$ cat src/rtl/shift_left_pipe.sv
// Pipelined left shifter / normaliser: decode stage plus one stage per shift bit.
// Define SHL_OVF_EN to add the out_ovf port (OR of every bit shifted out).
module shift_left_pipe #(
    parameter int WIDTH = 25,
    parameter int TAG_W = 8,
    localparam int SHW = $clog2(WIDTH + 1)
) (
    input  logic             clk,
    input  logic             rst,
    input  logic             in_valid,
    output logic             in_ready,
    input  logic [WIDTH-1:0] in_data,
    input  logic [SHW-1:0]   in_shift,
    input  logic             in_norm,
    input  logic [TAG_W-1:0] in_tag,
    output logic             out_valid,
    input  logic             out_ready,
    output logic [WIDTH-1:0] out_data,
    output logic [SHW-1:0]   out_shift,
    output logic             out_zero,
`ifdef SHL_OVF_EN
    output logic             out_ovf,
`endif
    output logic [TAG_W-1:0] out_tag
);

    localparam int NS = SHW + 1;

    logic [NS-1:0]      v_q;
    logic [NS-1:0]      vin;
    logic [NS-1:0]      rdy;
    logic [WIDTH-1:0]   data_q [NS];
    logic [WIDTH-1:0]   data_d [NS];
    logic [SHW-1:0]     s_q    [NS];
    logic [SHW-1:0]     s_d    [NS];
    logic [TAG_W-1:0]   tag_q  [NS];
    logic [TAG_W-1:0]   tag_d  [NS];
    logic               zero_q;
    logic               zero_d;
    logic [2*WIDTH-1:0] wide;
`ifdef SHL_OVF_EN
    logic [NS-1:0]      ovf_q;
    logic [NS-1:0]      ovf_d;
`endif

    function automatic logic [SHW-1:0] lzc(input logic [WIDTH-1:0] d);
        logic [SHW-1:0] n;
        n = SHW'(WIDTH);
        for (int i = 0; i < WIDTH; i++) begin
            if (d[i]) n = SHW'(WIDTH - 1 - i);
        end
        return n;
    endfunction

    // A stage can load if it, or any stage after it, is empty, or the sink drains.
    for (genvar k = 0; k < NS; k++) begin : g_rdy
        assign rdy[k] = out_ready | ~(&v_q[NS-1:k]);
    end

    always_comb begin
        vin       = {v_q[NS-2:0], in_valid};
        wide      = '0;
        data_d[0] = in_data;
        s_d[0]    = in_norm ? lzc(in_data) : in_shift;
        tag_d[0]  = in_tag;
`ifdef SHL_OVF_EN
        ovf_d[0]  = 1'b0;
`endif
        for (int k = 1; k < NS; k++) begin
            // Upper half of the widened word collects the bits pushed out.
            wide = {{WIDTH{1'b0}}, data_q[k-1]}
                   << (s_q[k-1][SHW-k] ? (1 << (SHW - k)) : 0);
            data_d[k] = wide[WIDTH-1:0];
            s_d[k]    = s_q[k-1];
            tag_d[k]  = tag_q[k-1];
`ifdef SHL_OVF_EN
            ovf_d[k]  = ovf_q[k-1] | (|wide[2*WIDTH-1:WIDTH]);
`endif
        end
        zero_d = (data_d[NS-1] == '0);
    end

    always_ff @(posedge clk) begin
        if (rst) begin
            v_q    <= '0;
            zero_q <= 1'b0;
`ifdef SHL_OVF_EN
            ovf_q  <= '0;
`endif
            for (int k = 0; k < NS; k++) begin
                data_q[k] <= '0;
                s_q[k]    <= '0;
                tag_q[k]  <= '0;
            end
        end else begin
            for (int k = 0; k < NS; k++) begin
                if (rdy[k]) begin
                    v_q[k] <= vin[k];
                    if (vin[k]) begin
                        data_q[k] <= data_d[k];
                        s_q[k]    <= s_d[k];
                        tag_q[k]  <= tag_d[k];
`ifdef SHL_OVF_EN
                        ovf_q[k]  <= ovf_d[k];
`endif
                    end
                end
            end
            if (rdy[NS-1] && vin[NS-1]) zero_q <= zero_d;
        end
    end

    assign in_ready  = rdy[0];
    assign out_valid = v_q[NS-1];
    assign out_data  = data_q[NS-1];
    assign out_shift = s_q[NS-1];
    assign out_tag   = tag_q[NS-1];
    assign out_zero  = zero_q;
`ifdef SHL_OVF_EN
    assign out_ovf   = ovf_q[NS-1];
`endif

endmodule

$ cat config.mk
export PLATFORM = ihp-sg13g2
export DESIGN_NAME = shift_left_pipe
export DESIGN_NICKNAME = d
export VERILOG_FILES = /design/src/rtl/shift_left_pipe.sv
export SDC_FILE = /design/constraint.sdc
export NUM_CORES = 1
export LEC_CHECK = 0
export ABC_AREA = 1
export BUFFER_PORTS_ARGS = -buffer_cell sg13g2_buf_2
export CORE_UTILIZATION = 59
export DETAILED_ROUTE_END_ITERATION = 6
export PLACE_DENSITY_LB_ADDON = 0.08
export SETUP_SLACK_MARGIN = 0.3
export SYNTH_ARGS = -nofsm -noshare
export SYNTH_HDL_FRONTEND = slang
export SYNTH_SLANG_ARGS = --single-unit
$ cat constraint.sdc
create_clock -name clk -period 1.76 [get_ports clk]
set_clock_uncertainty 0.2 [all_clocks]
set_input_delay 0.088 -clock clk [delete_from_list [all_inputs] [get_ports clk]]
set_output_delay 0.088 -clock clk [all_outputs]
set_load 0.005 [all_outputs]
; Word level (Yosys, flattened, before mapping)
; Memories as Yosys holds them, arrays and structs flattened.
; Cells that the tools add are included.
[op_classes]
n_shift = 5
muxes = 75
n_bitwise = 30
n_reduce_logical = 7
[ops]
columns = operator, count
row1 = $mux W5, 31
row2 = $mux W25, 6
row3 = $mux W8, 6
row4 = $mux W1, 28
row5 = $logic_not A25 Y1, 1
row6 = $shl A25 B1 Y25, 1
row7 = $shl A25 B2 Y25, 1
row8 = $shl A25 B3 Y25, 1
row9 = $shl A25 B4 Y25, 1
row10 = $shl A25 B5 Y25, 1
row11 = $or A1 B1 Y1, 24
row12 = $mux W4, 2
row13 = $not A1 Y1, 6
row14 = $reduce_and A6 Y1, 1
row15 = $reduce_and A5 Y1, 1
row16 = $reduce_and A4 Y1, 1
row17 = $mux W3, 1
row18 = $reduce_and A3 Y1, 1
row19 = $mux W2, 1
row20 = $reduce_and A2 Y1, 1
row21 = $logic_and A1 B1 Y1, 1
[word_totals]
register_bits = 7
ramBits = 228
inputBits = 43
out_inout_bits = 41
mem_count = 3
[mem_list]
columns = name, depth, width, rd, rd_ports_with_merged_regs, write_ports, line_no
row1 = data_q, 6, 25, 6, 0, 6, 32  ; logic [WIDTH-1:0] data_q [NS];
row2 = tag_q, 6, 8, 6, 0, 6, 36  ; logic [TAG_W-1:0] tag_q [NS];
row3 = s_q, 6, 5, 6, 0, 6, 34  ; logic [SHW-1:0] s_q [NS];

; Longest topological paths before layout
; Gate-level depths: netlist of the first run.
[depth]
ltp_word = 27
depth_mapped = 28
depth_no_buf = 28

; Worst setup path before layout of the first run
; No wires, ideal clock.
[synth_timing]
kind = input to register
from = input port in_data[1]
to = memory s_q[0][0] (netlist bit)
setup_time_ns = 0.117
arrival_time_ns = 1.049
t_required_ns = 1.443
setup_slack_ns = 0.394
cell_stages = 28
n_path_buf = 0
cell_sequence = inv_4 > nand2_2 > nand2_2 > nand2_2 > nand2_2 > nand2_2 > nand2_2 > nand2_2 > nand2_2 > nand2_2 > nand2_2 > nand2_2 > nand2_2 > nand2_2 > nand2_2 > nand2_2 > nand2_2 > nand2_2 > nand2_2 > nand2_2 > nand2_2 > nand2_2 > nand2_2 > nand2_2 > nand2_2 > nand2_2 > nand2_2 > nand2_2
[synth_rtl]
columns = item, line_no
row1 = start: declaration, 12  ; input logic [WIDTH-1:0] in_data,
row2 = end: declaration, 34

; Worst setup path after layout of the first run
[layout_timing]
from = register v_q[5]
to = register v_q[0]
[layout_between]
elab_chain_len = 3
[layout_rtl]
columns = item, line_no
row1 = start: declaration, 29  ; logic [NS-1:0] v_q;
row2 = start signal: indexed assignment, 98  ; v_q[k] <= vin[k];
row3 = $reduce_and A6 Y1, 57  ; assign rdy[k] = out_ready | ~(&v_q[NS-1:k]);
row4 = $not A1 Y1, 57
row5 = $or A1 B1 Y1, 57
; No other way between the ends.
; A chain may end at the register's enable or synchronous reset.

==> flow_summary.ini, run 1 <==
[synthesis]
ys_ff_latch = 235
netlist_area_um2 = 19000
yosysMostFrequentCell = nand2_1
ys_seq_area_frac = 0.6060
synth_cell_types = 26
ys.flop_type = dfrbpq_1
synthCells = 1150
synth_commonest_cells = 309 x nand2_1, 235 x dfrbpq_1, 175 x inv_1, 171 x o21ai_1, 71 x a22oi_1
yosys.area.top_type = dfrbpq_1
syn_avg_cell_area_um2 = 16.52
synth_area_leaders = dfrbpq_1 61%, nand2_1 12%, o21ai_1 8.2%
yosysWarnings = 1
synth_top_area_share = 0.6060

[worst_hold_path]
worstHoldPathType = primary input to register
min_from = rst
min_path_cells = 6
holdPathEnd = out_zero$_SDFFE_PP0P_

[place]
place_congestion = 0.5340
portBuffers = 83
dpl.hpwl_um = 22610
post_dp_cell_area_um2 = 21550
place_ws_ns = 0.1114

[global_route]
grt_pass1_vias = 8499
use_metal4 = 0.004038
grt_start_max_net_pins = 9
grt_pass1_wl_um = 49610
top_usage_layer = Metal2
grt_overflow_total = 0
antenna_found_initial = 0
metal2_usage = 0.2326
gr-usage-metal3 = 0.1322
grt_usage = 0.08953

[route]
avgViaCountPerCell = 5.069
drt_first_pass_iters = 4
antenna_left = 0
drt-total-wl_um = 32150
drc = 0
vias = 8419
drtIter0Drc = 344
wl_per_cell_um = 19.36

[worst_setup_path]
path_cells = nand3_1 -> nor2_2 -> inv_2 -> nor2_2 -> inv_2 -> nor2_2 -> nand2_2 -> nand2_2 -> buf_1 -> buf_1 -> buf_1 -> buf_1 -> buf_1 -> buf_1 -> a21oi_2
path_max_fanout = 3
crit_type = register to register
reg2reg_slack_ns = 0.27
rr_worst_depth = 15
slowest_delay_ns = 0.18
rr_startpoint = v_q[5]$_SDFFE_PP0P_
endpoint_kind = register
path_common_cell = buf_1
cp_slowest_cell = dfrbpq_2
crit_start = v_q[5]$_SDFFE_PP0P_
start_kind = register
path_delay_family = simple AND/OR/NAND/NOR gates
critical_path_required_ns = 1.73
path_buf_inv = 8
arrival_ns = 1.47
r2r_end = v_q[0]$_SDFFE_PP0P_

[flow_run]
maxCapViolations = 0

[sta]
relSlewSlack = 0.8867
post-route-min-period_ns = 1.493
slew_violations = 0
hold_ws_ns = -0.001237
fin_ws_ns = 0.2672
rsz0062_at_grt = true
period_share = 0.8482
hold_viol = 1
finalSetupViolCount = 0
max_slew.worst_pin.slew_ns = 0.2840
drv_fanout = 0
clock.fmax_ghz = 0.6699
tns_ns = 0

[floorplan]
die_area_um2 = 45990
die_h_um = 214.5
nWellTaps = 0
die_w_um = 214.5
rows = 47
initial_core_util = 0.5973
core_um2 = 31810
pin_count = 84

[finish]
regArea_um2 = 11520
drive_above_1_share = 0.1806
design_area_um2 = 25580
diodes = 0
n_fill_cell = 1216
nNetsFinal = 1703
synthToLayoutAreaGrowth_pct = 34.64
multi_input_area_um2 = 5978

[run_status]
violations = hold timing
run_status = finished, violations left

[clock_network]
clock_latency_ns = 0.29
cts-htree-levels = 3
numCtsBuffers = 39
clk_pin_slew_ns = 0.02
clockBufferDepth = 3
cts-root-buf = buf_8
cts_sinks = 235
cts_tree = done

[pwr]
p_leak_nw = 593.8
irDropWorstVdd_mv = 11.11
power.density_nw_per_um2 = 485.7
power_mw = 12.43
-- area by class of cell --
cell class                      instances  share of cell area
Sequential cell                       235              0.4501
Inverter                              186             0.04191
Multi-Input combinational cell        674              0.2337
Tie cell                              235             0.06667
Clock buffer                           42             0.06681
Timing Repair Buffer                  289              0.1408
-- worst min-delay path, cell delays in order --
cell     delay, ns
buf_2         0.09
nor2_2        0.08
nand4_1       0.06
nor2_2        0.04
nand4_1       0.04
o21ai_1       0.04
-- cell families after synthesis --
kind of cell | synth area share
compound gates | 0.1339
mux | 0.002865
other cells | 0.0003820
buf+inv | 0.08853
simple gates | 0.1683
flops | 0.6060
-- worst max path at each step --
| stage | end | slack [ns] | cells past startpoint |
|---|---|---|---|
| after floorplan | s_q[0][0]$_SDFFCE_PN0P_ | 0.39 | 28 |
| after global placement | data_q[0][0]$_SDFFCE_PN0P_ | 0.19 | 11 |
| after detailed placement | data_q[0][20]$_SDFFCE_PN0P_ | 0.11 | 11 |
| after CTS | v_q[0]$_SDFFE_PP0P_ | 0.25 | 15 |
| after global routing | v_q[0]$_SDFFE_PP0P_ | 0.16 | 15 |
| final | v_q[0]$_SDFFE_PP0P_ | 0.27 | 15 |
-- registers in the layout (all words and copies together) (netlist names) --
signal / flops
data_q: 150
tag_q: 48
s_q: 30
v_q: 6
out_zero: 1
-- routing by layer --
layer | up-vias | part of all wire | wire length [µm]
Metal5 | - | 0 | 0
Metal4 | 0 | 0.032 | 1041
Metal3 | 156 | 0.40 | 12850
Metal2 | 3607 | 0.57 | 18260
Metal1 | 4656 | - | -
-- stage by stage --
step                        util  cells  hold slack (ns)
final                     0.8043   1661        -0.001237
after global routing      0.8043   1661         0.001885
after CTS                 0.7734   1619          0.01161
after detailed placement  0.6775   1503          0.06073
after global placement    0.6775   1503          0.05477
after floorplan                -   1384         -0.01261
-- power breakdown --
part / internal, mW / switching, mW
clock network: 3.09 / 1.48
logic: 0.225 / 0.261
registers: 7.33 / 0.0324
total: 10.6 / 1.78
-- what timing repair did --
action	in CTS	in global routing
resized for setup	67	95
setup buffers	29	42
endpoints found under the setup margin	114	211
hold buffers	45	0
hold endpoints to repair	51	0
pin swaps	14	37
-- cells in the final DEF, fill, tap and decap left out, types with 5 or more instances in the layout --
cell,count
nand2_1,278
tiehi,235
dfrbpq_1,233
o21ai_1,171
inv_1,169
buf_2,106
buf_1,91
a22oi_1,71
nand2_2,64
buf_8,44
dlygate4sd3_1,44
buf_16,41
nor2_2,17
a21oi_1,15
nor2_1,12
inv_2,11
nand3_1,11
nand2b_1,8
inv_4,5
a21o_1,5
Power figures use the tool's default switching activity.
==> run 2: changes to the inputs <==
==> constraint.sdc (replaced) <==
create_clock -name clk -period 1.55 [get_ports clk]
set_clock_uncertainty 0.2 [all_clocks]
set_input_delay 0.0775 -clock clk [delete_from_list [all_inputs] [get_ports clk]]
set_output_delay 0.0775 -clock clk [all_outputs]
set_load 0.005 [all_outputs]
==> run 2 against run 1 <==
Against the previous run: the flow now finishes without violations; largest power group unchanged; count of clock-buffer cells in the layout is the same; global-route usage grew 0.41 points; critical path type unchanged; total power grew 15%.
==> flow_summary.ini, run 2 (synthesis gave the netlist of run 1 again) <==
[run_status]
run_status = complete, no violations

[sta]
post-route-min-period_ns = 1.534
clock.fmax_ghz = 0.6517
period_share = 0.9900
drv_fanout = 0
max_slew.worst_pin.slew_ns = 0.2898
relSlewSlack = 0.8844
slew_violations = 0
hold_viol = 0
hold_ws_ns = 0.03668
finalSetupViolCount = 0
rsz0062_at_grt = true

[pwr]
clkPwrFrac = 0.368
power.switching_mw = 2.088
swShare = 0.1466
power.density_nw_per_um2 = 539.2
p_int_mw = 12.15
p_leak_nw = 563.7
power.share.sequential = 0.587
irDropWorstVdd_mv = 17.52
comb_power_share = 0.045

[finish]
final_cell_mix = 235 x tiehi, 233 x dfrbpq_1, 213 x nand2_1
synthToLayoutAreaGrowth_pct = 39.02
largest_register_ffs = 150
diodes = 0
design_area_um2 = 26410
largestRegisters = data_q: 150 flops, tag_q: 48 flops, s_q: 30 flops
nNetsFinal = 1714
drive_above_1_share = 0.2398
n_fill_cell = 1156
largest_register = data_q
layout_commonest_cell = tiehi

[worst_setup_path]
path_cells = nand3_1 -> nor2_2 -> inv_2 -> nor2_2 -> inv_2 -> nor2_2 -> inv_2 -> nand2_2 -> nor2_2 -> inv_4 -> nor2_2 -> buf_2 -> buf_1 -> buf_2 -> nand2_2 -> o21ai_1
crit_type = register to register
endpoint_kind = register
cp_slowest_cell = dfrbpq_2
slowest_delay_ns = 0.18
crit_start = v_q[5]$_SDFFE_PP0P_
rr_startpoint = v_q[5]$_SDFFE_PP0P_
arrival_ns = 1.49
path_common_cell = nor2_2
critical_path_required_ns = 1.50
path_max_fanout = 3
start_kind = register

[place]
portBuffers = 83
post_dp_cell_area_um2 = 21830
place_congestion = 0.5367
dpl.hpwl_um = 22750

[floorplan]
die_area_um2 = 45990
initial_core_util = 0.5973
nWellTaps = 0
rows = 47
pin_count = 84
core_um2 = 31810
die_w_um = 214.5
die_h_um = 214.5

[global_route]
grt_pass1_wl_um = 52030
grt_pass1_vias = 8653
antenna_found_initial = 0
grt_usage = 0.09367
grt_start_max_net_pins = 9
grt_overflow_total = 0

[clock_network]
clockBufferDepth = 3
clk_pin_slew_ns = 0.03
cts_tree = done
cts-root-buf = buf_8
numCtsBuffers = 39
clock_latency_ns = 0.30
cts_sinks = 235
cts-htree-levels = 3

[route]
drc = 0
drtIter0Drc = 447
wl_per_cell_um = 20.41
drt-total-wl_um = 34120
avgViaCountPerCell = 5.190
vias = 8677
drt_first_pass_iters = 5
antenna_left = 0

[flow_run]
maxCapViolations = 0

[worst_hold_path]
min_from = in_data[13]
worstHoldPathType = primary input to register
## run 2: cell types whose count changed in the layout (fill, tap and decap cells not counted), moves of 2 or more
cell / change
buf_2: +15
buf_1: -26
buf_8: +12
nand2_1: -65
buf_16: +6
inv_2: -2
buf_4: +4
nand2_2: +65
## run 2: power by group through the flow
| stage | registers (mW) | clock network, mW | logic, mW |
|---|---|---|---|
| global placement | 8.43 | 0 | 0.359 |
| floorplan | 8.41 | 0 | 0.287 |
| finish | 8.36 | 5.24 | 0.641 |
| global route | 8.37 | 5.52 | 0.700 |
| CTS | 8.36 | 5.29 | 0.523 |
| detailed placement | 8.43 | 0 | 0.365 |
## run 2: worst paths after layout
kind                           endpoint  slack, ns  cells past startpoint
max          data_q[1][0]$_SDFFCE_PP0P_       0.02                     16
min             s_q[0][2]$_SDFFCE_PN0P_       0.04                      6
max reg2reg  data_q[1][0]$_SDFFCE_PP0P_       0.02                     16
min reg2reg     s_q[2][0]$_SDFFCE_PN0P_       0.09                      2
## run 2: area by class of cell
type                    instances  area (µm²)  share of cell area
flip-flops and latches        235       11520              0.4360
multi-input cells             674        6209              0.2351
repair buffers                300        4164              0.1576
clock buffers                  42        1709             0.06471
tie cells                     235        1706             0.06457
inverters                     186        1110             0.04204
## run 2: routing by layer
metal   vias to the layer above  track usage  routed length (µm)
Metal1                     4686            -                   -
Metal2                     3774       0.2488               19390
Metal3                      217       0.1354               13300
Metal4                        0     0.002404                1430
Metal5                        -            0                   0
## run 2: critical path, delay by kind of cell (launching register included)
kind / cells / cell delay (ns)
flops: 1 / 0.18
simple gates: 8 / 0.53
buf+inv: 7 / 0.43
compound gates: 1 / 0.06
## run 2: repair_timing
| action | in CTS | in global routing |
|---|---|---|
| hold buffers | 44 | 1 |
| hold endpoints to repair | 49 | 2 |
| resized for setup | 109 | 137 |
| setup endpoints to repair | 210 | 227 |
| pin swaps | 23 | 36 |
| setup buffers | 51 | 22 |
| gates cloned | 0 | 0 |
## run 2: per-stage QoR
stage / util / instances / worst slack (ns) / total power, mW / TNS (ns)
after floorplan: - / 1384 / 0.1972 / 8.700 / 0
after global placement: 0.6859 / 1511 / 0.01062 / 8.785 / 0
after detailed placement: 0.6862 / 1512 / 0.01269 / 8.792 / 0
after CTS: 0.7964 / 1649 / 0.07080 / 14.17 / 0
after global routing: 0.8304 / 1672 / -0.05886 / 14.59 / -0.6397
final: 0.8304 / 1672 / 0.01551 / 14.24 / 0
